--- config.mk ---
export PLATFORM = asap7
export DESIGN_NAME = ifetch_stage
export DESIGN_NICKNAME = d
export VERILOG_FILES = /design/src/rtl/ifetch_pkg.sv /design/src/rtl/ifetch_fifo.sv /design/src/rtl/ifetch_stage.sv
export SDC_FILE = /design/constraint.sdc
export NUM_CORES = 1
export LEC_CHECK = 0
export ABC_AREA = 1
export BUFFER_PORTS_ARGS = -buffer_cell BUFx2_ASAP7_75t_R
export CAP_MARGIN = 15
export CORE_MARGIN = 1
export CORE_UTILIZATION = 40
export CORNER = WC
export DETAILED_ROUTE_END_ITERATION = 7
export PLACE_DENSITY = 0.64
export REMOVE_ABC_BUFFERS = 1
export SYNTH_ARGS = -nofsm -noshare
export SYNTH_HDL_FRONTEND = slang
export SYNTH_SLANG_ARGS = --single-unit
--- constraint.sdc ---
# times in ps, capacitances in fF
create_clock -name clk -period 610 [get_ports clk]
set_input_delay 91.5 -clock clk [delete_from_list [all_inputs] [get_ports clk]]
set_output_delay 91.5 -clock clk [all_outputs]
set_load 2 [all_outputs]
--- src/rtl/ifetch_pkg.sv ---
// Shared types and constants for the instruction fetch stage.
// The fetch entry carries the PC, the fetched word, and a misaligned-fetch marker.
package ifetch_pkg;

  typedef struct packed {
    logic [31:0] pc;
    logic [31:0] instr;
    logic        misalign;
  } fetch_entry_t;

  localparam logic [31:0] NOP_INSTR        = 32'h0000_0013;
  localparam logic [31:0] DEFAULT_RESET_PC = 32'h0000_0000;
  localparam logic [31:0] PC_STEP          = 32'h0000_0004;

  // Clear the byte-offset bits so the result addresses a whole 32-bit word.
  function automatic logic [31:0] align_word(input logic [31:0] addr);
    return addr & 32'hFFFF_FFFC;
  endfunction

endpackage

--- src/rtl/ifetch_fifo.sv ---
// Small circular buffer of fetch entries between imem capture and decode.
// Flush wins over push/pop in the same cycle. DEPTH must be a power of two >= 2.
module ifetch_fifo
  import ifetch_pkg::*;
#(
  parameter int DEPTH = 2
) (
  input  logic                     clk,
  input  logic                     rst_n,
  input  logic                     push_i,
  input  fetch_entry_t             push_data_i,
  input  logic                     pop_i,
  input  logic                     flush_i,
  output fetch_entry_t             head_o,
  output logic [$clog2(DEPTH):0]   count_o
);

  localparam int AW = $clog2(DEPTH);
  localparam int CW = AW + 1;
  localparam logic [AW-1:0] PTR_ONE = AW'(1);
  localparam logic [CW-1:0] CNT_ONE = CW'(1);

  fetch_entry_t  mem_q [DEPTH];
  fetch_entry_t  mem_d [DEPTH];
  logic [AW-1:0] rd_ptr_q, rd_ptr_d;
  logic [AW-1:0] wr_ptr_q, wr_ptr_d;
  logic [CW-1:0] count_q, count_d;

  // Next-state for storage, pointers and occupancy.
  always_comb begin
    mem_d    = mem_q;
    rd_ptr_d = rd_ptr_q;
    wr_ptr_d = wr_ptr_q;
    count_d  = count_q;
    if (flush_i) begin
      rd_ptr_d = '0;
      wr_ptr_d = '0;
      count_d  = '0;
    end else begin
      if (push_i) begin
        mem_d[wr_ptr_q] = push_data_i;
        wr_ptr_d        = wr_ptr_q + PTR_ONE;
      end else begin
        wr_ptr_d = wr_ptr_q;
      end
      if (pop_i) begin
        rd_ptr_d = rd_ptr_q + PTR_ONE;
      end else begin
        rd_ptr_d = rd_ptr_q;
      end
      case ({push_i, pop_i})
        2'b10:   count_d = count_q + CNT_ONE;
        2'b01:   count_d = count_q - CNT_ONE;
        default: count_d = count_q;
      endcase
    end
  end

  // State registers; storage cleared on reset so the head reads as zero.
  always_ff @(posedge clk or negedge rst_n) begin
    if (!rst_n) begin
      for (int i = 0; i < DEPTH; i++) begin
        mem_q[i] <= '0;
      end
      rd_ptr_q <= '0;
      wr_ptr_q <= '0;
      count_q  <= '0;
    end else begin
      mem_q    <= mem_d;
      rd_ptr_q <= rd_ptr_d;
      wr_ptr_q <= wr_ptr_d;
      count_q  <= count_d;
    end
  end

  assign head_o  = mem_q[rd_ptr_q];
  assign count_o = count_q;

endmodule

--- src/rtl/ifetch_stage.sv ---
// Instruction fetch stage: owns the PC, issues word reads to a 1-cycle imem,
// buffers responses and hands {pc, instr} to decode over valid/ready.
// Optional feature macro: IFETCH_MISALIGN_TRAP_EN -- a misaligned redirect
// produces a single trap-marker entry and halts fetch until the next redirect.
// Without it, redirect targets are silently word-aligned.
module ifetch_stage
  import ifetch_pkg::*;
#(
  parameter logic [31:0] RESET_PC   = DEFAULT_RESET_PC,
  parameter int          FIFO_DEPTH = 2
) (
  input  logic        clk,
  input  logic        rst_n,
  output logic        imem_rEn,
  output logic        imem_oEn,
  output logic [31:0] imem_rAddr,
  input  logic [31:0] imem_rData,
  input  logic        redirect_valid,
  input  logic [31:0] redirect_pc,
  output logic        out_valid,
  input  logic        out_ready,
  output logic [31:0] out_pc,
  output logic [31:0] out_instr,
  output logic        out_misalign
);

  localparam int AW = $clog2(FIFO_DEPTH);
  localparam int CW = AW + 1;
  localparam logic [CW-1:0] DEPTH_C = CW'(FIFO_DEPTH);
`ifdef IFETCH_MISALIGN_TRAP_EN
  localparam logic MISALIGN_EN = 1'b1;
`else
  localparam logic MISALIGN_EN = 1'b0;
`endif

  logic [31:0]   pc_q, pc_d;
  logic [31:0]   inflight_pc_q, inflight_pc_d;
  logic          inflight_q, inflight_d;
  logic          halt_s;
  logic          misalign_push_s;
`ifdef IFETCH_MISALIGN_TRAP_EN
  logic          halt_q, halt_d;
  logic          misalign_pend_q, misalign_pend_d;
`endif

  logic          issue_s;
  logic          pop_s;
  logic          push_s;
  fetch_entry_t  push_data_s;
  fetch_entry_t  head_s;
  logic [CW-1:0] fifo_count_s;
  logic [CW-1:0] credit_used_s;

`ifdef IFETCH_MISALIGN_TRAP_EN
  assign halt_s          = halt_q;
  assign misalign_push_s = misalign_pend_q;
`else
  assign halt_s          = 1'b0;
  assign misalign_push_s = 1'b0;
`endif

  // Issue decision: a read goes out only if its response is guaranteed a FIFO slot.
  // rst_n gates it so imem sees no request while reset is held.
  always_comb begin
    pop_s         = out_valid & out_ready & ~redirect_valid;
    credit_used_s = fifo_count_s + CW'(inflight_q) - CW'(pop_s);
    if (rst_n && !redirect_valid && !halt_s && (credit_used_s < DEPTH_C)) begin
      issue_s = 1'b1;
    end else begin
      issue_s = 1'b0;
    end
  end

  // PC / in-flight / halt next-state; redirect overrides everything else.
  always_comb begin
    pc_d          = pc_q;
    inflight_d    = 1'b0;
    inflight_pc_d = inflight_pc_q;
`ifdef IFETCH_MISALIGN_TRAP_EN
    halt_d          = halt_q;
    misalign_pend_d = 1'b0;
`endif
    if (redirect_valid) begin
      inflight_d = 1'b0;
`ifdef IFETCH_MISALIGN_TRAP_EN
      pc_d = redirect_pc;
      if (redirect_pc[1:0] != 2'b00) begin
        halt_d          = 1'b1;
        misalign_pend_d = 1'b1;
      end else begin
        halt_d          = 1'b0;
        misalign_pend_d = 1'b0;
      end
`else
      pc_d = align_word(redirect_pc);
`endif
    end else if (issue_s) begin
      pc_d          = pc_q + PC_STEP;
      inflight_d    = 1'b1;
      inflight_pc_d = pc_q;
    end else begin
      inflight_d = 1'b0;
    end
  end

  // Capture path: imem response or trap marker goes into the FIFO unless flushed.
  always_comb begin
    push_s = ~redirect_valid & (inflight_q | misalign_push_s);
    if (misalign_push_s) begin
      push_data_s = '{pc: pc_q, instr: NOP_INSTR, misalign: 1'b1};
    end else begin
      push_data_s = '{pc: inflight_pc_q, instr: imem_rData, misalign: 1'b0};
    end
  end

  // Fetch-control state registers.
  always_ff @(posedge clk or negedge rst_n) begin
    if (!rst_n) begin
      pc_q          <= RESET_PC;
      inflight_q    <= 1'b0;
      inflight_pc_q <= 32'h0000_0000;
`ifdef IFETCH_MISALIGN_TRAP_EN
      halt_q          <= 1'b0;
      misalign_pend_q <= 1'b0;
`endif
    end else begin
      pc_q          <= pc_d;
      inflight_q    <= inflight_d;
      inflight_pc_q <= inflight_pc_d;
`ifdef IFETCH_MISALIGN_TRAP_EN
      halt_q          <= halt_d;
      misalign_pend_q <= misalign_pend_d;
`endif
    end
  end

  ifetch_fifo #(
    .DEPTH (FIFO_DEPTH)
  ) u_fifo (
    .clk         (clk),
    .rst_n       (rst_n),
    .push_i      (push_s),
    .push_data_i (push_data_s),
    .pop_i       (pop_s),
    .flush_i     (redirect_valid),
    .head_o      (head_s),
    .count_o     (fifo_count_s)
  );

  assign imem_rEn     = issue_s;
  assign imem_oEn     = issue_s;
  assign imem_rAddr   = align_word(pc_q);
  assign out_valid    = (fifo_count_s != '0);
  assign out_pc       = head_s.pc;
  assign out_instr    = head_s.instr;
  assign out_misalign = head_s.misalign & MISALIGN_EN;

endmodule

==> flow_metrics.py, run 1 <==
metrics = {
    "sta": {
        "max_freq_mhz": 1714,
        "finClkSkew_ps": 8.454,
        "finalCriticalPeriod_ps": 583.4,
        "relSlewSlack_pct": 27.46,
        "final_hold_viol_count": 0,
        "finalWorstSetupSlack_ps": 26.55,
        "tightest_slew_ps": 232.1,
        "finalSetupViolations": 0,
        "finalCritPeriodShare_pct": 95.65,
        "whs_ps": 11.11,
        "rsz0062_at_grt": "no",
        "finalMaxSlewViolations": 0,
    },
    "setup_path": {
        "worstSetupPathType": "reg2out",
        "cp.required_ps": 519,
        "ff2ff_setup_slack_ps": 79,
        "reg2reg_to": "pc_q[7]$_DFFE_PN0P_",
        "reg2reg_from": "u_fifo.count_o[1]$_DFFE_PN0P_",
        "critical_path_peak_fanout": 6,
        "worstSetupStartpointType": "register",
        "reg2regPathDepth": 9,
        "worst_ep_arrival_time_ps": 492,
        "endpoint_kind": "output port",
    },
    "floorplanning": {
        "die_h_um": 21.41,
        "io_pins": 168,
        "die_w_um": 21.41,
        "core.rowCount": 71,
        "dieArea_um2": 458.5,
        "initial_core_util_pct": 40.56,
        "core_um2": 371.6,
    },
    "status": {
        "status": "complete, no violations",
    },
    "power_and_ir_drop": {
        "total_power_w": 0.001385,
        "peakVddDrop_mv": 1.983,
        "intPower_w": 0.0008986,
        "sw_frac_of_total_pct": 35.00,
        "power.density_nw_per_um2": 7686,
        "seqPwrFrac_pct": 42.3,
        "p_clk_share_pct": 16.0,
        "p_leak_nw": 1590,
        "p_sw_w": 0.0004848,
        "p_comb_share_pct": 41.7,
    },
    "yosys": {
        "synth-seq-cells": 189,
        "synth_area_leaders": "DFFASRHQNx1, NOR2x1, AO21x1, NAND2x1, OA21x2",
        "yosysWarnings": 1,
        "synth_area_per_cell_um2": 0.1342,
        "synth_cell_types": 22,
        "syn_area_um2": 150.7,
        "synthCells": 1123,
        "yosysTopAreaCell": "DFFASRHQNx1",
        "ys_seq_area_share_pct": 47.53,
        "synth_top_area_share_pct": 47.53,
    },
    "clock_network": {
        "insertion_delay_ps": 130,
        "clkTransAtPathRegs_ps": 28,
        "cts_buffer_depth": 2,
        "htree_levels": 4,
        "clock-root-buffer": "BUFx4",
        "tritoncts": "done",
        "cts_resized": 0,
        "cts.sinks": 189,
        "cts_buffers": 17,
    },
    "cells_and_area": {
        "insertedDiodeCount": 0,
        "area_delta_synth_final_pct": 19.55,
        "finalInstanceArea_um2": 180.2,
        "final_cell_mix": "BUFx2, NOR2x1, DFFASRHQNx1, TIEHIx1, AO21x1",
        "drive_gt1_share_pct": 25.03,
        "nets": 1559,
        "final_common_cell": "BUFx2",
        "fillers": 2012,
        "fin_util_pct": 48.49,
    },
    "route": {
        "drc_errors": 0,
        "wl_per_cell_um": 1.917,
        "route.m3.wl_um": 1500,
        "ant_nets": 0,
        "drt_iter0_markers": 141,
        "drt_pre_antenna_iters": 3,
        "top_layer": "M5",
        "wl_m4_um": 250,
        "vias_per_cell": 6.288,
        "m2_length_um": 1294,
        "vias": 10340,
        "routed_wl_um": 3151,
    },
    "grt": {
        "grt_pass1_wl_um": 5036,
        "grt_start_max_net_pins": 72,
        "grt-ovfl-total": 0,
        "grtUsageTotal_pct": 8.599,
        "first_global_vias": 9746,
    },
    "hold_path": {
        "hold_path_depth": 4,
        "min-delay-start": "redirect_pc[6]",
        "hold_path_end": "pc_q[6]$_DFFE_PN0P_",
        "min_path_type": "in2reg",
    },
    "placement": {
        "place_ws_ps": 66.93,
        "place_area_um2": 172.3,
        "io_buffer_count": 160,
        "gp_congestion": 0.5284,
        "dp_hpwl_um": 2230,
    },
    "flow_run": {
        "max_cap_viol_count": 0,
    },
}
==> power by group through the flow <==
| stage | registers, W | logic (W) | clock network [W] |
|---|---|---|---|
| after global placement | 0.000593 | 0.000569 | 0 |
| after floorplan | 0.000582 | 0.000468 | 0 |
| after detailed placement | 0.000594 | 0.000573 | 0 |
| final | 0.000586 | 0.000577 | 0.000222 |
| after CTS | 0.000587 | 0.000583 | 0.000226 |
| after global routing | 0.000596 | 0.000613 | 0.000235 |
==> through the flow <==
step,instances,setup TNS [ps]
5_1_grt,1644,0
4_1_cts,1643,0
3_3_place_gp,1573,0
6_report,1644,0
3_5_place_dp,1573,0
2_1_floorplan,1245,-76957
==> layer usage <==
layer  up-vias  GRT usage (%)
M1        4041              -
M2        5729          20.61
M3         481          16.71
M4          86          2.440
M5           0          2.523
M6           0              0
M7           -              0
==> how the worst max path moves through the flow <==
stage                                  start                       endpoint  slack [ps]
2_1_floorplan                 redirect_valid  u_fifo.mem_q[100]$_DFFE_PN0P_        -443
3_3_place_gp   u_fifo.count_o[0]$_DFFE_PN0P_           pc_q[13]$_DFFE_PN0P_          70
3_5_place_dp   u_fifo.count_o[0]$_DFFE_PN0P_            pc_q[6]$_DFFE_PN0P_          67
4_1_cts        u_fifo.count_o[1]$_DFFE_PN0P_                       imem_rEn          18
5_1_grt        u_fifo.count_o[1]$_DFFE_PN0P_                       imem_oEn         0.8
6_report       u_fifo.count_o[1]$_DFFE_PN0P_                       imem_rEn          27
==> Yosys cell counts <==
| cell type | count |
|---|---|
| AND2x2 | 40 |
| AND3x1 | 12 |
| AO21x1 | 158 |
| AO32x1 | 1 |
| AOI21x1 | 39 |
| AOI22x1 | 2 |
| BUFx2 | 59 |
| BUFx3 | 8 |
| BUFx6f | 3 |
| DFFASRHQNx1 | 189 |
| INVx1 | 142 |
| NAND2x1 | 155 |
| NAND3x1 | 11 |
| NOR2x1 | 192 |
| NOR3x1 | 6 |
| OA21x2 | 76 |
| OAI21x1 | 23 |
| OR2x2 | 1 |
| OR3x1 | 3 |
| TIEHIx1 | 1 |
| TIELOx1 | 1 |
| XOR2x2 | 1 |
==> flip-flops by register name, summed over array words and instances, names as in the netlist <==
signal,count
inflight_q,1
u_fifo.mem_q,124
pc_q,30
u_fifo.rd_ptr_q,1
u_fifo.wr_ptr_q,1
inflight_pc_q,30
u_fifo.count_o,2
==> worst max-delay path, stage by stage (launching register included) <==
cell,delay [ps]
DFFASRHQNx1,116
AOI21x1,56
AND2x2,48
OAI21x1,20
NOR2x1,18
INVx1,24
AND2x2,44
BUFx2,37
==> cell families (layout without fill, tap and decap cells) <==
logic type,Yosys count,after routing,synth area share [%]
other,2,194,0.05803
buffers and inverters,212,399,7.728
AOI/OAI and AO/OA,299,299,19.38
xor gates and xnor gates,1,1,0.1064
and+or+nand+nor,420,420,25.20
DFF,189,189,47.53
==> final cells by class <==
cell class | instances | area (um^2) | share of cell area, %
well taps | 142 | 4.141 | 2.298
flip-flops and latches | 189 | 71.65 | 39.76
repair inverters | 1 | 0.05832 | 0.03236
clock buffers | 22 | 4.228 | 2.346
clock inverters | 8 | 0.6853 | 0.3803
tie cells | 194 | 8.486 | 4.709
inverters | 142 | 6.255 | 3.471
multi-input cells | 720 | 67.36 | 37.38
repair buffers | 226 | 17.35 | 9.628
==> repair_timing <==
item,CTS,global route
hold buffers,36,1
endpoints found under the setup margin,45,0
setup buffers,3,0
hold endpoints to repair,85,1
Power figures use the tool's default switching activity.
==> inputs of run 2 (changes only) <==
--- a/config.mk
+++ b/config.mk
@@ -8,10 +8,12 @@
 export ABC_AREA = 1
 export BUFFER_PORTS_ARGS = -buffer_cell BUFx2_ASAP7_75t_R
 export CAP_MARGIN = 15
+export CORE_ASPECT_RATIO = 0.8
 export CORE_MARGIN = 1
 export CORE_UTILIZATION = 40
 export CORNER = WC
 export DETAILED_ROUTE_END_ITERATION = 7
+export HOLD_SLACK_MARGIN = 8.0
 export PLACE_DENSITY = 0.64
 export REMOVE_ABC_BUFFERS = 1
 export SYNTH_ARGS = -nofsm -noshare
==> flow_metrics.py, run 2 (synthesized netlist as in run 1, its figures left out) <==
metrics = {
    "power_and_ir_drop": {
        "p_comb_share_pct": 39.7,
        "intPower_w": 0.0009469,
        "p_leak_nw": 1626,
        "p_sw_w": 0.0005003,
        "p_clk_share_pct": 19.8,
        "seqPwrFrac_pct": 40.5,
        "peakVddDrop_mv": 3.553,
        "sw_frac_of_total_pct": 34.53,
        "power.density_nw_per_um2": 7975,
    },
    "clock_network": {
        "clock-root-buffer": "BUFx8",
        "cts_buffers": 17,
        "clkTransAtPathRegs_ps": 20,
        "htree_levels": 4,
        "tritoncts": "done",
        "insertion_delay_ps": 118,
        "cts.sinks": 189,
        "cts_buffer_depth": 2,
    },
    "sta": {
        "finalCriticalPeriod_ps": 586.5,
        "final_hold_viol_count": 0,
        "finalWorstSetupSlack_ps": 23.53,
        "finalMaxSlewViolations": 0,
        "finalSetupViolations": 0,
        "max_freq_mhz": 1705,
        "finalCritPeriodShare_pct": 96.14,
        "finClkSkew_ps": 10.97,
        "tightest_slew_ps": 216.3,
        "relSlewSlack_pct": 32.41,
        "tns_ps": 0,
    },
    "setup_path": {
        "endpoint_kind": "output port",
        "crit_buf_inv": 3,
        "cp.required_ps": 519,
        "crit_path_cell_trace": "INVx5, BUFx5, NOR2x1, AO21x1, BUFx2",
        "worstSetupPathType": "reg2out",
        "worst_path_largest_cell_delay_ps": 112,
        "crit_slowest_cell": "DFFASRHQNx1",
        "worstSetupStartpointType": "register",
        "crit_family": "buffers and inverters",
        "critical_path_peak_fanout": 37,
        "worst_ep_arrival_time_ps": 495,
    },
    "route": {
        "drt_iter0_markers": 181,
        "m2_length_um": 1313,
        "routed_wl_um": 3119,
        "route.m3.wl_um": 1424,
        "wl_per_cell_um": 1.919,
        "wl_m4_um": 292,
        "vias_per_cell": 6.400,
        "vias": 10400,
        "drt_pre_antenna_iters": 4,
        "drc_errors": 0,
        "ant_nets": 0,
    },
    "cells_and_area": {
        "fin_util_pct": 48.55,
        "area_delta_synth_final_pct": 20.50,
        "largest_reg_flops": 124,
        "final_cell_mix": "BUFx2, NOR2x1, DFFASRHQNx1, TIEHIx1, AO21x1",
        "drive_gt1_share_pct": 24.78,
        "finalInstanceArea_um2": 181.7,
        "nets": 1554,
        "fillers": 2033,
        "insertedDiodeCount": 0,
        "reg.largest.list": "u_fifo.mem_q: 124 flops, inflight_pc_q: 30 flops, pc_q: 30 flops",
        "final_common_cell": "BUFx2",
        "regMostFlops": "u_fifo.mem_q",
    },
    "floorplanning": {
        "core_um2": 374.2,
        "die_h_um": 19.36,
        "core.rowCount": 64,
        "initial_core_util_pct": 40.29,
        "die_w_um": 23.70,
        "dieArea_um2": 459.0,
        "io_pins": 168,
    },
    "placement": {
        "io_buffer_count": 160,
        "dp_hpwl_um": 2196,
        "gp_congestion": 0.5532,
        "place_ws_ps": 79.50,
        "place_area_um2": 171.7,
    },
    "flow_run": {
        "max_cap_viol_count": 0,
    },
    "grt": {
        "grt_start_max_net_pins": 65,
        "first_global_vias": 9633,
        "grt_pass1_wl_um": 4895,
        "grtUsageTotal_pct": 8.402,
        "grt-ovfl-total": 0,
    },
    "hold_path": {
        "min_path_type": "in2reg",
    },
    "status": {
        "status": "complete, no violations",
    },
}
## run 2: power groups by stage
stage,sequential (W),combinational (W),clock [W]
global route,0.000597,0.000612,0.000300
global placement,0.000592,0.000570,0
finish,0.000587,0.000576,0.000286
detailed placement,0.000593,0.000573,0
floorplan,0.000582,0.000468,0
CTS,0.000588,0.000579,0.000290
## run 2: what timing repair did
item                                   CTS  global route
hold buffers                            34             2
endpoints found under the hold margin   81             3
gates resized for setup                  0             1
setup endpoints to repair                0             4
setup buffers                            0             3
## run 2: metal layers
layer / vias up / global-route usage [%] / part of all wire, %
M1: 4031 / - / -
M2: 5748 / 20.47 / 42
M3: 515 / 15.93 / 46
M4: 106 / 3.101 / 9.4
M5: 0 / 1.768 / 2.8
M6: 0 / 0 / 0
M7: - / 0 / 0
## run 2: stage by stage
step	total power [W]	std cells	hold WS [ps]
floorplan	0.001050	1245	63.25
global placement	0.001162	1556	101.4
detailed placement	0.001166	1556	101.7
CTS	0.001458	1620	8.917
global route	0.001508	1625	10.01
finish	0.001449	1625	16.35
## run 2: area by class of cell
type	count	area [um^2]	area share [%]
clock buffers	19	5.686	3.130
clock inverters	11	1.458	0.8026
inverters	142	6.269	3.451
multi-input cells	720	67.36	37.08
flip-flops and latches	189	71.65	39.44
well taps	128	3.732	2.055
tie cells	194	8.486	4.671
repair buffers	222	17.01	9.367
## run 2: worst register-to-register path: stages, from the launching register on
cell	delay (ps)
DFFASRHQNx1	124
AOI21x1	59
AND2x2	48
OAI21x1	20
NOR2x1	19
INVx1	24
AOI21x1	23
BUFx6f	86
NAND2x1	61
NAND2x1	28
## run 2: final timing paths
| check | from | to | slack [ps] | cells past startpoint |
|---|---|---|---|---|
| max | u_fifo.rd_ptr_q$_DFFE_PN0P_ | out_pc[30] | 24 | 5 |
| min | imem_rData[5] | u_fifo.mem_q[71]$_DFFE_PN0P_ | 16 | 2 |
| max reg2reg | u_fifo.count_o[0]$_DFFE_PN0P_ | pc_q[16]$_DFFE_PN0P_ | 82 | 9 |
| min reg2reg | u_fifo.mem_q[51]$_DFFE_PN0P_ | u_fifo.mem_q[51]$_DFFE_PN0P_ | 101 | 2 |
| max in group asynchronous | rst_n | u_fifo.mem_q[129]$_DFFE_PN0P_ | 268 | 5 |
| min in group asynchronous | rst_n | u_fifo.mem_q[96]$_DFFE_PN0P_ | 25 | 3 |
==> inputs of run 3 (changes only) <==
--- a/config.mk
+++ b/config.mk
@@ -6,15 +6,15 @@
 export NUM_CORES = 1
 export LEC_CHECK = 0
 export ABC_AREA = 1
-export BUFFER_PORTS_ARGS = -buffer_cell BUFx2_ASAP7_75t_R
 export CAP_MARGIN = 15
 export CORE_ASPECT_RATIO = 0.8
 export CORE_MARGIN = 1
 export CORE_UTILIZATION = 40
 export CORNER = WC
 export DETAILED_ROUTE_END_ITERATION = 7
+export DONT_BUFFER_PORTS = 1
 export HOLD_SLACK_MARGIN = 8.0
-export PLACE_DENSITY = 0.64
+export PLACE_DENSITY = 0.6
 export REMOVE_ABC_BUFFERS = 1
 export SYNTH_ARGS = -nofsm -noshare
 export SYNTH_HDL_FRONTEND = slang
==> flow_metrics.py, run 3 (synthesized netlist as in run 1, its figures left out) <==
metrics = {
    "clock_network": {
        "htree_levels": 4,
        "clkTransAtPathRegs_ps": 21,
        "cts_buffers": 17,
        "clock-root-buffer": "BUFx8",
        "insertion_delay_ps": 127,
        "tritoncts": "done",
        "cts.sinks": 189,
        "cts_buffer_depth": 2,
    },
    "cells_and_area": {
        "final_common_cell": "NOR2x1",
        "largest_reg_flops": 124,
        "area_delta_synth_final_pct": 19.28,
        "drive_gt1_share_pct": 22.56,
        "fillers": 1962,
        "final_cell_mix": "NOR2x1, DFFASRHQNx1, TIEHIx1",
        "regMostFlops": "u_fifo.mem_q",
        "seqCellArea_um2": 71.65,
        "nets": 1510,
        "multiInputGateArea_um2": 67.42,
        "insertedDiodeCount": 0,
        "finalInstanceArea_um2": 179.8,
        "reg.largest.list": "u_fifo.mem_q: 124 flops, inflight_pc_q: 30 flops, pc_q: 30 flops",
    },
    "grt": {
        "grt_start_max_net_pins": 190,
        "grt-ovfl-total": 0,
        "first_global_vias": 9331,
        "grt_pass1_wl_um": 4905,
        "grtUsageTotal_pct": 8.491,
    },
    "floorplanning": {
        "dieArea_um2": 459.0,
        "die_w_um": 23.70,
        "initial_core_util_pct": 40.29,
        "io_pins": 168,
        "core.rowCount": 64,
        "die_h_um": 19.36,
        "core_um2": 374.2,
    },
    "sta": {
        "finalSetupViolations": 0,
        "final_hold_viol_count": 0,
        "tightest_slew_ps": 231.3,
        "finalWorstSetupSlack_ps": 23.90,
        "tns_ps": 0,
        "finalMaxSlewViolations": 0,
        "relSlewSlack_pct": 27.73,
        "rsz0062_at_grt": "no",
        "finClkSkew_ps": 22.44,
        "max_freq_mhz": 1706,
        "finalCriticalPeriod_ps": 586.1,
        "finalCritPeriodShare_pct": 96.08,
    },
    "setup_path": {
        "worst_ep_arrival_time_ps": 495,
        "critical_path_peak_fanout": 13,
        "crit_family": "simple AND/OR/NAND/NOR gates",
        "cp.depth": 7,
        "crit_path_cell_trace": "INVx1, NOR2x1, AND2x2, OAI21x1, NOR2x1, INVx1, AND2x4",
        "crit_slowest_cell": "DFFASRHQNx1",
        "worstSetupStartpointType": "register",
        "worstSetupPathType": "reg2out",
        "worst_path_largest_cell_delay_ps": 130,
        "reg2reg_to": "pc_q[15]$_DFFE_PN0P_",
        "crit_buf_inv": 2,
        "reg2regPathDepth": 10,
        "cp.required_ps": 519,
        "crit_end": "imem_oEn",
        "reg2reg_from": "u_fifo.count_o[0]$_DFFE_PN0P_",
        "worstSetupStartpoint": "u_fifo.count_o[0]$_DFFE_PN0P_",
        "ff2ff_setup_slack_ps": 51,
        "endpoint_kind": "output port",
    },
    "route": {
        "drt_pre_antenna_iters": 4,
        "wl_per_cell_um": 1.999,
        "vias_per_cell": 6.441,
        "routed_wl_um": 3163,
        "vias": 10190,
        "ant_nets": 0,
        "drc_errors": 0,
        "drt_iter0_markers": 165,
    },
    "placement": {
        "io_buffer_count": 0,
        "place_ws_ps": 85.79,
        "gp_congestion": 0.5675,
        "dp_hpwl_um": 2128,
        "place_area_um2": 159.5,
    },
    "power_and_ir_drop": {
        "peakVddDrop_mv": 3.611,
        "total_power_w": 0.001426,
        "p_leak_nw": 1609,
        "power.density_nw_per_um2": 7931,
    },
    "hold_path": {
        "min_path_type": "in2reg",
    },
    "status": {
        "status": "complete, no violations",
    },
    "flow_run": {
        "max_cap_viol_count": 0,
    },
}
[run 3: power by group]
group	switching [W]	internal (W)	leakage [nW]	total, W
Combinational	0.000263	0.000270	989	0.000534
Clock	0.000121	0.000184	154	0.000306
Sequential	0.000106	0.000480	467	0.000587
Total	0.000490	0.000934	1610	0.00143
[run 3: routing by layer]
| layer | routed length, um | vias to the layer above | track usage (%) |
|---|---|---|---|
| M1 | - | 3944 | - |
| M6 | 0 | 0 | 0 |
| M4 | 289 | 120 | 3.186 |
| M5 | 130 | 0 | 2.599 |
| M2 | 1301 | 5683 | 20.18 |
| M3 | 1441 | 443 | 15.87 |
| M7 | 0 | - | 0 |
[run 3: area by class of cell]
cell class / count / share of cell area (%)
flip-flops and latches: 189 / 39.85
tie cells: 194 / 4.719
clock inverters: 8 / 0.8028
repair buffers: 178 / 7.979
well taps: 128 / 2.076
clock buffers: 23 / 3.600
multi-input cells: 720 / 37.50
inverters: 142 / 3.479
[run 3: worst min-delay path by stage]
stage | from | cells past startpoint | slack (ps) | end
after CTS | imem_rData[10] | 2 | 8 | u_fifo.mem_q[11]$_DFFE_PN0P_
final | redirect_valid | 3 | 15 | pc_q[23]$_DFFE_PN0P_
after detailed placement | rst_n | 0 | 69 | u_fifo.mem_q[116]$_DFFE_PN0P_
after floorplan | rst_n | 0 | 63 | inflight_pc_q[10]$_DFFE_PN0P_
after global routing | imem_rData[10] | 2 | 8 | u_fifo.mem_q[11]$_DFFE_PN0P_
after global placement | rst_n | 0 | 69 | u_fifo.mem_q[116]$_DFFE_PN0P_
[run 3: worst register-to-register path: stages, from the launching register on]
cell and delay, ps:
DFFASRHQNx1 130, AOI21x1 61, AND2x2 49, OAI21x1 21
NOR2x1 19, INVx1 26, AOI21x1 65, BUFx6f 71
NAND2x1 36, OAI21x1 16, BUFx2 32
[run 3: timing repair]
| action | in CTS | in global routing |
|---|---|---|
| hold endpoints to repair | 285 | 75 |
| setup endpoints to repair | 0 | 2 |
| hold buffers | 151 | 4 |
| setup buffers | 0 | 0 |
[run 3: stage by stage]
stage               cells  hold slack, ps  utilization, %
floorplan            1245           63.25               -
global placement     1394           69.20           42.63
detailed placement   1394           68.69           42.63
CTS                  1576           8.251           47.72
global route         1582           8.165           48.05
finish               1582           15.34           48.05
